[config.mk]
export PLATFORM = asap7
export DESIGN_NAME = hazard_stall_ctrl
export DESIGN_NICKNAME = d
export VERILOG_FILES = /design/src/rtl/hazard_stall_ctrl.sv
export SDC_FILE = /design/constraint.sdc
export NUM_CORES = 1
export LEC_CHECK = 0
export BUFFER_PORTS_ARGS = -buffer_cell BUFx2_ASAP7_75t_R
export CORE_MARGIN = 0.5
export CORE_UTILIZATION = 41
export CORNER = WC
export DETAILED_ROUTE_END_ITERATION = 16
export GPL_ROUTABILITY_DRIVEN = 0
export PLACE_DENSITY = 0.69
export SLEW_MARGIN = 20
export SYNTH_ARGS = -nofsm -noshare
export SYNTH_HDL_FRONTEND = slang
export SYNTH_SLANG_ARGS = --single-unit
[constraint.sdc]
# times in ps, capacitances in fF
create_clock -name clk -period 900 [get_ports clk]
set_clock_uncertainty 10 [all_clocks]
set_input_delay 180 -clock clk [delete_from_list [all_inputs] [get_ports clk]]
set_output_delay 180 -clock clk [all_outputs]
set_load 0.5 [all_outputs]
[src/rtl/hazard_stall_ctrl.sv]
// Pipeline sequencing controller for the 5-stage WISC core: load-use stalls, memory freezes,
// redirect flushes and HALT latching, plus saturating stall/flush performance counters.
module hazard_stall_ctrl #(
    parameter int CNT_W = 16
) (
    input  logic             clk,
    input  logic             rst,
    input  logic [2:0]       rs_d,
    input  logic [2:0]       rt_d,
    input  logic             valid_rs_d,
    input  logic             valid_rt_d,
    input  logic [2:0]       rd_e,
    input  logic             mem_read_e,
    input  logic             reg_write_e,
    input  logic             branch_taken_e,
    input  logic             imem_stall,
    input  logic             dmem_req,
    input  logic             dmem_done,
    input  logic             halt_m,
    output logic             pc_write_en,
    output logic             ifid_write_en,
    output logic             ifid_flush,
    output logic             idex_bubble,
    output logic             exmem_write_en,
    output logic             memwb_bubble,
    output logic             halted,
    output logic [CNT_W-1:0] stall_cycles,
    output logic [CNT_W-1:0] flush_count,
    output logic [1:0]       dbg_state,
    output logic             dbg_redirect_pending
);

    // Data-memory handshake: dmem_req is the valid of the MEM-stage access and dmem_done is
    // its ready; the access completes in the cycle both are high, and until then the
    // pipeline from PC through EX/MEM holds while MEM/WB receives bubbles.

    typedef enum logic [1:0] {
        RUN      = 2'd0,
        MEM_WAIT = 2'd1,
        HALT     = 2'd2
    } state_t;

    state_t state, state_next;
    logic   redirect_pending, redirect_pending_next;
    logic   hazard_eval;
    logic   redirect_fire;
    logic   load_use;
    logic   mem_busy;

    // R0 is an ordinary register in this ISA, so no zero-register exclusion.
    assign load_use = mem_read_e & reg_write_e &
                      ((valid_rs_d & (rs_d == rd_e)) | (valid_rt_d & (rt_d == rd_e)));
    assign mem_busy = dmem_req & ~dmem_done;

    assign dbg_state            = state;
    assign dbg_redirect_pending = redirect_pending;

    always_ff @(posedge clk) begin
        if (rst) begin
            state            <= RUN;
            redirect_pending <= 1'b0;
        end else begin
            state            <= state_next;
            redirect_pending <= redirect_pending_next;
        end
    end

    always_comb begin
        pc_write_en           = 1'b1;
        ifid_write_en         = 1'b1;
        ifid_flush            = 1'b0;
        idex_bubble           = 1'b0;
        exmem_write_en        = 1'b1;
        memwb_bubble          = 1'b0;
        halted                = 1'b0;
        state_next            = state;
        redirect_pending_next = redirect_pending;
        hazard_eval           = 1'b0;
        redirect_fire         = 1'b0;

        if (rst) begin
            pc_write_en    = 1'b0;
            ifid_write_en  = 1'b0;
            exmem_write_en = 1'b0;
            ifid_flush     = 1'b1;
            idex_bubble    = 1'b1;
            memwb_bubble   = 1'b1;
        end else begin
            case (state)
                RUN: begin
                    if (mem_busy) begin
                        pc_write_en    = 1'b0;
                        ifid_write_en  = 1'b0;
                        exmem_write_en = 1'b0;
                        memwb_bubble   = 1'b1;
                        state_next     = MEM_WAIT;
                    end else if (halt_m) begin
                        // HALT itself moves on into MEM/WB; everything upstream stops.
                        pc_write_en    = 1'b0;
                        ifid_write_en  = 1'b0;
                        exmem_write_en = 1'b0;
                        state_next     = HALT;
                    end else begin
                        hazard_eval = 1'b1;
                    end
                end
                MEM_WAIT: begin
                    if (!dmem_done) begin
                        pc_write_en    = 1'b0;
                        ifid_write_en  = 1'b0;
                        exmem_write_en = 1'b0;
                        memwb_bubble   = 1'b1;
                    end else begin
                        hazard_eval = 1'b1;
                        state_next  = RUN;
                    end
                end
                HALT: begin
                    pc_write_en    = 1'b0;
                    ifid_write_en  = 1'b0;
                    exmem_write_en = 1'b0;
                    ifid_flush     = 1'b1;
                    idex_bubble    = 1'b1;
                    memwb_bubble   = 1'b1;
                    halted         = 1'b1;
                end
                default: begin
                    state_next = RUN;
                end
            endcase

            if (hazard_eval) begin
                // A pending redirect means the fetch under the stall is wrong-path.
                if (redirect_pending && !imem_stall) begin
                    ifid_flush            = 1'b1;
                    redirect_pending_next = 1'b0;
                end
                if (branch_taken_e) begin
                    ifid_flush    = 1'b1;
                    idex_bubble   = 1'b1;
                    redirect_fire = 1'b1;
                    if (imem_stall) begin
                        redirect_pending_next = 1'b1;
                    end
                end else if (load_use) begin
                    pc_write_en   = 1'b0;
                    ifid_write_en = 1'b0;
                    idex_bubble   = 1'b1;
                end else if (imem_stall) begin
                    pc_write_en = 1'b0;
                    ifid_flush  = 1'b1;
                end
            end
        end
    end

    always_ff @(posedge clk) begin
        if (rst) begin
            stall_cycles <= '0;
            flush_count  <= '0;
        end else begin
            if (!pc_write_en && !halted && (stall_cycles != {CNT_W{1'b1}})) begin
                stall_cycles <= stall_cycles + CNT_W'(1);
            end
            if (redirect_fire && (flush_count != {CNT_W{1'b1}})) begin
                flush_count <= flush_count + CNT_W'(1);
            end
        end
    end

    halted_freezes_all: assert property (@(posedge clk) disable iff (rst)
        halted |-> (!pc_write_en && !ifid_write_en && !exmem_write_en));

    halt_state_sticky: assert property (@(posedge clk) disable iff (rst)
        (state == HALT) |=> (state == HALT));

endmodule
; After elaboration in Yosys (flattened, before gate mapping)
; Cells that the tools add are included.
[op_classes]
addsub = 2
multipliers = 0
div_mod_pow = 0
order_cmp = 0
n_eq_ne = 8
shifts = 0
mux = 42
n_bitwise = 8
reduce_logical = 9
[op_table]
columns = op, n
row1 = 2-to-1 mux 1 bit, 35
row2 = "adder 16 x 1 -> 16 bit, second input constant", 2
row3 = "inequality test 16 bit, second input constant", 2
row4 = == test 3 bit, 2
row5 = 2-to-1 mux 2 bit, 3
row6 = one-hot mux 1 bit (3 select lines), 2
row7 = one-hot mux 2 bit (3 select lines), 1
row8 = bitwise AND 1 bit, 5
row9 = logical AND 1 bit, 4
row10 = zero test 1 bit, 3
row11 = "inequality test 3 bit, second input constant", 1
row12 = AND reduction 3 bit, 1
row13 = "== test 2 x 1 -> 1 bit, second input constant", 1
row14 = "== test 2 bit, second input constant", 1
row15 = zero test 2 bit, 1
row16 = "inequality test 2 bit, second input constant", 1
row17 = NOT 1 bit, 2
row18 = one-hot mux 1 bit (2 select lines), 1
row19 = bitwise OR 1 bit, 1
[totals]
reg_bits = 35
latch_bits = 0
mem_bits_rw = 0
mem_bits_ro = 0
out_inout_bits = 42
wordCells = 73
mem_count = 0

; Longest topological paths before layout
; Gate-level depths: netlist of run 1.
[depth]
depth_word = 12
mapped_depth = 9

; Worst setup path before layout of run 1
; OpenSTA, ideal clock, no wires.
[synth_path]
path_type = input to output
from = input rs_d[1]
to = output pc_write_en
arrival_ps = 443.7
required_ps = 710.0
setup_slack_ps = 266.3
stages = 6
path_buffers = 1
cell_sequence = XOR2x2 > OR4x1 > AOI21x1 > OR4x1 > INVx2 > BUFx3
[synth_between]
elab_chain_cells = 8
[synth_rtl]
columns = element, line
row1 = from (decl), 8  ; input logic [2:0] rs_d,
row2 = == test 3 bit, 52  ; ((valid_rs_d & (rs_d == rd_e)) | (valid_rt_d & (rt_d == rd_e)));
row3 = bitwise AND 1 bit, 52
row4 = bitwise OR 1 bit, 52
row5 = bitwise AND 1 bit, 51  ; assign load_use = mem_read_e & reg_write_e &
row6 = 2-to-1 mux 1 bit, 145  ; end else if (load_use) begin
row7 = 2-to-1 mux 1 bit, 138  ; if (branch_taken_e) begin
row8 = 2-to-1 mux 1 bit, 132  ; if (hazard_eval) begin
row9 = 2-to-1 mux 1 bit, 81  ; if (rst) begin
row10 = to (decl), 20  ; output logic pc_write_en,
; No other way between the ends.

; Final worst setup path of run 1
[layout_path]
from = input rd_e[1]
to = output pc_write_en
[layout_between]
elab_chain_cells = 8
elab_cells_between_ends = 10
classes_between = eq/ne (2) / mux (4) / bitwise (4)
[layout_rtl]
columns = element, line
row1 = from (decl), 12  ; input logic [2:0] rd_e,
row2 = == test 3 bit, 52
row3 = bitwise AND 1 bit, 52
row4 = bitwise OR 1 bit (*), 52
row5 = bitwise AND 1 bit (*), 51
row6 = 2-to-1 mux 1 bit (*), 145
row7 = 2-to-1 mux 1 bit (*), 138
row8 = 2-to-1 mux 1 bit (*), 132
row9 = 2-to-1 mux 1 bit (*), 81
; Every way passes the cells marked *; elsewhere a longest branch is shown, timed or not.

==> results of run 1 <==
[registers in the layout, indices dropped and copies added, names as in the netlist]
name                  cells
dbg_state                 2
stall_cycles             16
dbg_redirect_pending      1
flush_count              16
[final timing paths]
kind / startpoint / endpoint / slack, ps / cells after the start
worst min-delay path: stall_cycles[15] / stall_cycles[15] / 83 / 1
worst max-delay path: rd_e[1] / pc_write_en / 191 / 7
worst min register to register: stall_cycles[15] / stall_cycles[15] / 83 / 1
worst max register to register: dbg_state[0] / stall_cycles[9] / 306 / 8
[worst reg2reg max path: stages, from the launching register on]
cell	delay, ps
DFFHQNx1	122
NAND2x1	47
NAND2x1	36
OA21x2	47
OR4x1	125
INVx2	30
BUFx2	73
OA21x2	54
OA21x2	31
[per-layer routing]
layer	up-vias	GRT usage
M3	125	0.1406
M2	1210	0.1753
M4	37	0.02882
M7	-	0
M1	996	-
M6	0	0
M5	0	0.03233
[power by group through the flow]
stage                     clock network (mW)  registers, mW  logic [mW]
after CTS                             0.0176         0.0375      0.0110
after global placement                     0         0.0391      0.0109
after detailed placement                   0         0.0391      0.0110
after global routing                  0.0188         0.0376      0.0115
after floorplan                            0         0.0389     0.00798
final                                 0.0174         0.0375      0.0109
[final cells by class]
type,count,area [um2]
clock buffer,6,0.4374
clock inverter,1,0.07290
fill,409,35.27
inverter,47,2.070
multi-input combinational,164,16.96
sequential,35,10.21
tap,62,1.808
timing repair buffer,63,4.593
[through the flow]
step / hold WS (ps) / total power [mW] / util / std cells / instance area, um2
finish: 83.19 / 0.06583 / 0.5061 / 378 / 36.14
global route: 86.76 / 0.06785 / 0.5061 / 378 / 36.14
CTS: 83.97 / 0.06614 / 0.5061 / 378 / 36.14
detailed placement: 84.30 / 0.05005 / 0.4990 / 371 / 35.63
global placement: 81.82 / 0.04996 / 0.4990 / 371 / 35.63
floorplan: 77.70 / 0.04684 / - / 261 / 30.43
[cell usage after synthesis (2+ instances only)]
cell       n  area [um2]
BUFx2     12      0.8748
OA211x2    5      0.5832
AOI211x1   2      0.3499
INVx1     46       2.012
OAI21x1   13       1.516
DFFHQNx1  35       10.21
OR4x1     20       2.041
AND2x2     8      0.6998
NOR2x1     9      0.7873
AOI21x1   11       1.283
NAND2x1   13       1.137
XOR2x2     6      0.9623
XNOR2x2    4      0.6415
OA21x2     9      0.9185
OR3x1     18       1.575
OR5x1      5      0.5832
AND4x1     2      0.2041
OR2x2      2      0.1750
AND3x1    21       1.837
BUFx3      2      0.1750
AO21x1    10      0.8748
[kinds of logic after synthesis]
logic type             synth area share
AO/OA/AOI/OAI                    0.1864
XOR/XNOR                        0.05271
buffers and inverters            0.1073
flip-flops                       0.3354
AND/OR/NAND/NOR                  0.3182
==> reports/qor.csv, run 1 <==
metric,value,unit
ir_worst_vdd,516.5,uV
seq_area_frac_synth,0.3354,
place_worst_setup_slack,186.6,ps
drive_above_1_share,0.3418,
internal_power,0.04774,mW
vias,2368,
final_common_cell,BUFx2,
avgSynthCellArea,0.1166,um2
worst_path_largest_cell_delay,108,ps
postCtsSetupRepairBufs,0,
holdBufCountCts,0,
m3_length,247,um
drt-total-wl,548,um
cp_cell_sequence,"BUFx2, XOR2x2, OR4x1, AOI21x1, OR4x1, INVx2, BUFx2",
cts-root-buf,BUFx2,
maxSlewViolCount,0,
cpMaxStageDelayCell,OR4x1,
seqPwrFrac,0.570,
die_x,9.614,um
period_minus_slack,709.1,ps
post-route-period-util,0.7879,
end_kind,primary output,
crit_fanout,16,
drc,0,
switching_share,0.2676,
h-tree-depth,2,
p_comb_frac,0.165,
clock_power_share,0.265,
die-area,92.43,um2
io_pins,62,
grt_pass1_wl,901,um
crit_type,in2out,
synthCells,261,
wirelength_m2,226,um
coreArea,71.41,um2
setup_viol,0,
finalWorstSetupSlack,190.9,ps
cts_buffers,5,
cap_violations,0,
synth_flop_cell,DFFHQNx1,
chipHeight,9.614,um
area.growth.synth_to_final,18.78,%
cts_sinks,35,
top_layer_used,M5,
p_per_area,1821,nW/um2
wl_m4,47,um
gr-total-overflow,0,
ys_types,29,
fmax,1410,MHz
start_kind,input pin,
num_rows,31,
portBuffers,61,
cpLargestDelayFamily,simple AND/OR/NAND/NOR gates,
synth_area,30.43,um2
cts_tree,built,
cp.buffers_inverters,3,
globalRouteTotalUtil,0.07676,
vias_per_cell,6.265,
cts_resized,0,
cts_buffer_depth,2,
initial_core_util,0.4261,
dr.pass1.iters,2,
async_flop_share,0,
clock_latency,78,ps
hp-class,reg2reg,
finalHoldViolations,0,
p_leak,469.5,nW
grt_max_degree,22,
cp.arrival,519,ps
yosys_warnings,1,
cts.clk_slew.worst_paths,50,ps
tns,0,ps
wl_per_cell,1.450,um
syn-num-nets,281,
grt_setup_unrepaired,false,
num-nets-final,336,
final_antenna_net_count,0,
initialDrtViolationCount,30,
p_sw,0.01762,mW
hpwl,426.4,um
tightestPinTransition,204.0,ps
ys_seq_elements,35,
max-slew-margin-rel,0.3626,
final_cell_mix,"BUFx2 (69), INVx1 (46), DFFHQNx1 (35), AND3x1 (21), OR4x1 (20)",
status,"complete, no violations",
crit_required,710,ps
n_antenna_cell,0,
first_global_vias,2155,
Note: power is estimated with default switching activity, not from simulation.
==> run 2: changes to the inputs <==
- ABC_AREA: unset -> 1
- PLACE_DENSITY: 0.69 -> 0.68
- clock period: 900 -> 670 ps (I/O delays scaled with it)
==> reports/qor.csv, run 2 <==
metric,value,unit,change
postCtsSetupRepairBufs,0,,unchanged
cts_buffer_depth,2,,unchanged
fmax,1570,MHz,
vias,2615,,+10%
period_minus_slack,636.9,ps,
gr-total-overflow,0,,unchanged
synth_area,38.00,um2,+25%
setup_viol,0,,unchanged
wl_per_cell,1.382,um,-4.7%
finalNonFillerCells,456,,+21%
max-slew-margin-rel,0.4650,,+0.1024
drt-total-wl,630,um,+15%
cts_buffers,5,,unchanged
avgSynthCellArea,0.1180,um2,+1.2%
crit_required,526,ps,-184 ps
grt_setup_unrepaired,false,,
synth_simple_gate_area_share,0.3461,,+0.02796
finalHoldViolations,0,,unchanged
synth_fa_ha_area_frac,0,,unchanged
yosys_warnings,1,,unchanged
holdBufCountCts,0,,unchanged
fin_area,44.47,um2,+23%
drc,0,,unchanged
drive_above_1_share,0.3342,,-0.007575
syn-num-nets,342,,+22%
dp_cells,448,,+21%
hp-class,reg2reg,,
crit_fanout,6,,-10
seq_area_frac_synth,0.2686,,-0.06680
cts_tree,built,,
final_antenna_net_count,0,,unchanged
synthCells,322,,+23%
tightestPinTransition,171.2,ps,-32.77 ps
cts_resized,0,,unchanged
die-area,112.9,um2,+22%
synth_flop_cell,DFFHQNx1,,
die_x,10.63,um,+11%
final_common_cell,BUFx2,,
final_cell_mix,"BUFx2 (72), NAND2x1 (53), INVx1 (47), NOR2x1 (46), DFFHQNx1 (35)",,
yosys.area.top_type_share,0.2686,,-0.06680
cp.arrival,493,ps,-26 ps
ys_seq_elements,35,,unchanged
cts-root-buf,BUFx2,,
portBuffers,61,,unchanged
status,"complete, no violations",,
start_kind,register,,
dpl_cell_area,43.75,um2,+23%
synth_xor_area_frac,0.1140,,+0.06126
ir_worst_vdd,679.6,uV,+32%
io_pins,62,,unchanged
maxSlewViolCount,0,,unchanged
vias_per_cell,5.735,,-8.5%
n_antenna_cell,0,,unchanged
end_kind,primary output,,
initialDrtViolationCount,32,,+6.7%
h-tree-depth,2,,unchanged
p_leak,545.2,nW,+16%
clock_latency,77,ps,about the same
cts.clk_slew.worst_paths,52,ps,about the same
synth_compound_area_frac,0.1784,,-0.007958
initial_core_util,0.4207,,-0.005428
yosysTopAreaCell,DFFHQNx1,,
grt_pass1_wl,1.092,mm,+21%
post-route-period-util,0.9506,,
coreArea,90.32,um2,+26%
num_rows,35,,+13%
tns,0,ps,unchanged
synth_area_leaders,"DFFHQNx1 (27%), NAND2x1 (12%), NOR2x1 (11%)",,
synth_comb_area_leader,simple AND/OR/NAND/NOR gates,,
grt_max_degree,23,,+4.5%
ys_types,28,,-3.4%
area.growth.synth_to_final,17.04,%,
p_per_area,2382,nW/um2,+31%
num-nets-final,405,,+21%
synthTopCellsByCount,"NAND2x1 (53), INVx1 (47), NOR2x1 (46)",,
first_global_vias,2566,,+19%
cap_violations,0,,unchanged
hpwl,506,um,+19%
synth.most_common_cell,NAND2x1,,
chipHeight,10.63,um,+11%
crit_type,reg2out,,
async_flop_share,0,,unchanged
globalRouteTotalUtil,0.07383,,-0.002922
dr.pass1.iters,2,,unchanged
cts_sinks,35,,unchanged
-- run 2: routing by layer --
layer  routed length, um  track usage  vias to the layer above
M7                     0            0                        -
M6                     0            0                        0
M5                    20      0.01883                        0
M4                    33      0.02000                       36
M3                   298       0.1457                       96
M2                   278       0.1738                     1364
M1                     -            -                     1119
-- run 2: logic make-up after synthesis --
logic type,after synthesis
xor gates and xnor gates,27
DFF,35
AOI/OAI and AO/OA,58
buffers and inverters,63
and+or+nand+nor,139
-- run 2: through the flow --
stage	utilization	hold WS (ps)	worst slack (ps)	total power, mW
floorplan	-	70.76	175.4	0.07370
global placement	0.4844	75.77	92.21	0.07876
detailed placement	0.4844	76.23	87.58	0.07893
CTS	0.4923	76.27	30.37	0.1069
global route	0.4923	79.27	3.887	0.1093
finish	0.4923	75.88	33.12	0.1059
-- run 2: cell type report --
type	instances	area (um2)
fill	517	45.85
multi-input combinational	224	24.26
sequential	35	10.21
timing repair buffer	66	4.826
inverter	53	2.420
tap	70	2.041
clock buffer	8	0.7144
-- run 2: report_power, final --
| part | switching (mW) | internal, mW |
|---|---|---|
| registers | 0.00149 | 0.0502 |
| logic | 0.0134 | 0.0109 |
| clock network | 0.0163 | 0.0131 |
| total | 0.0312 | 0.0742 |
-- run 2: final timing paths --
kind | cells past startpoint | slack (ps) | end | startpoint
hold reg to reg | 1 | 76 | flush_count[6] | flush_count[6]
setup reg to reg | 10 | 119 | flush_count[7] | dbg_state[1]
hold / removal | 1 | 76 | flush_count[6] | flush_count[6]
setup / recovery | 8 | 33 | pc_write_en | dbg_state[1]
-- run 2: worst max-delay path, stage by stage (launching register included) --
cell and delay, ps:
DFFHQNx1 124, AND2x2 52, NAND2x1 16, OAI21x1 36, NAND2x1 44, NAND3x1 38
INVx1 28, NOR2x1 39, BUFx2 38
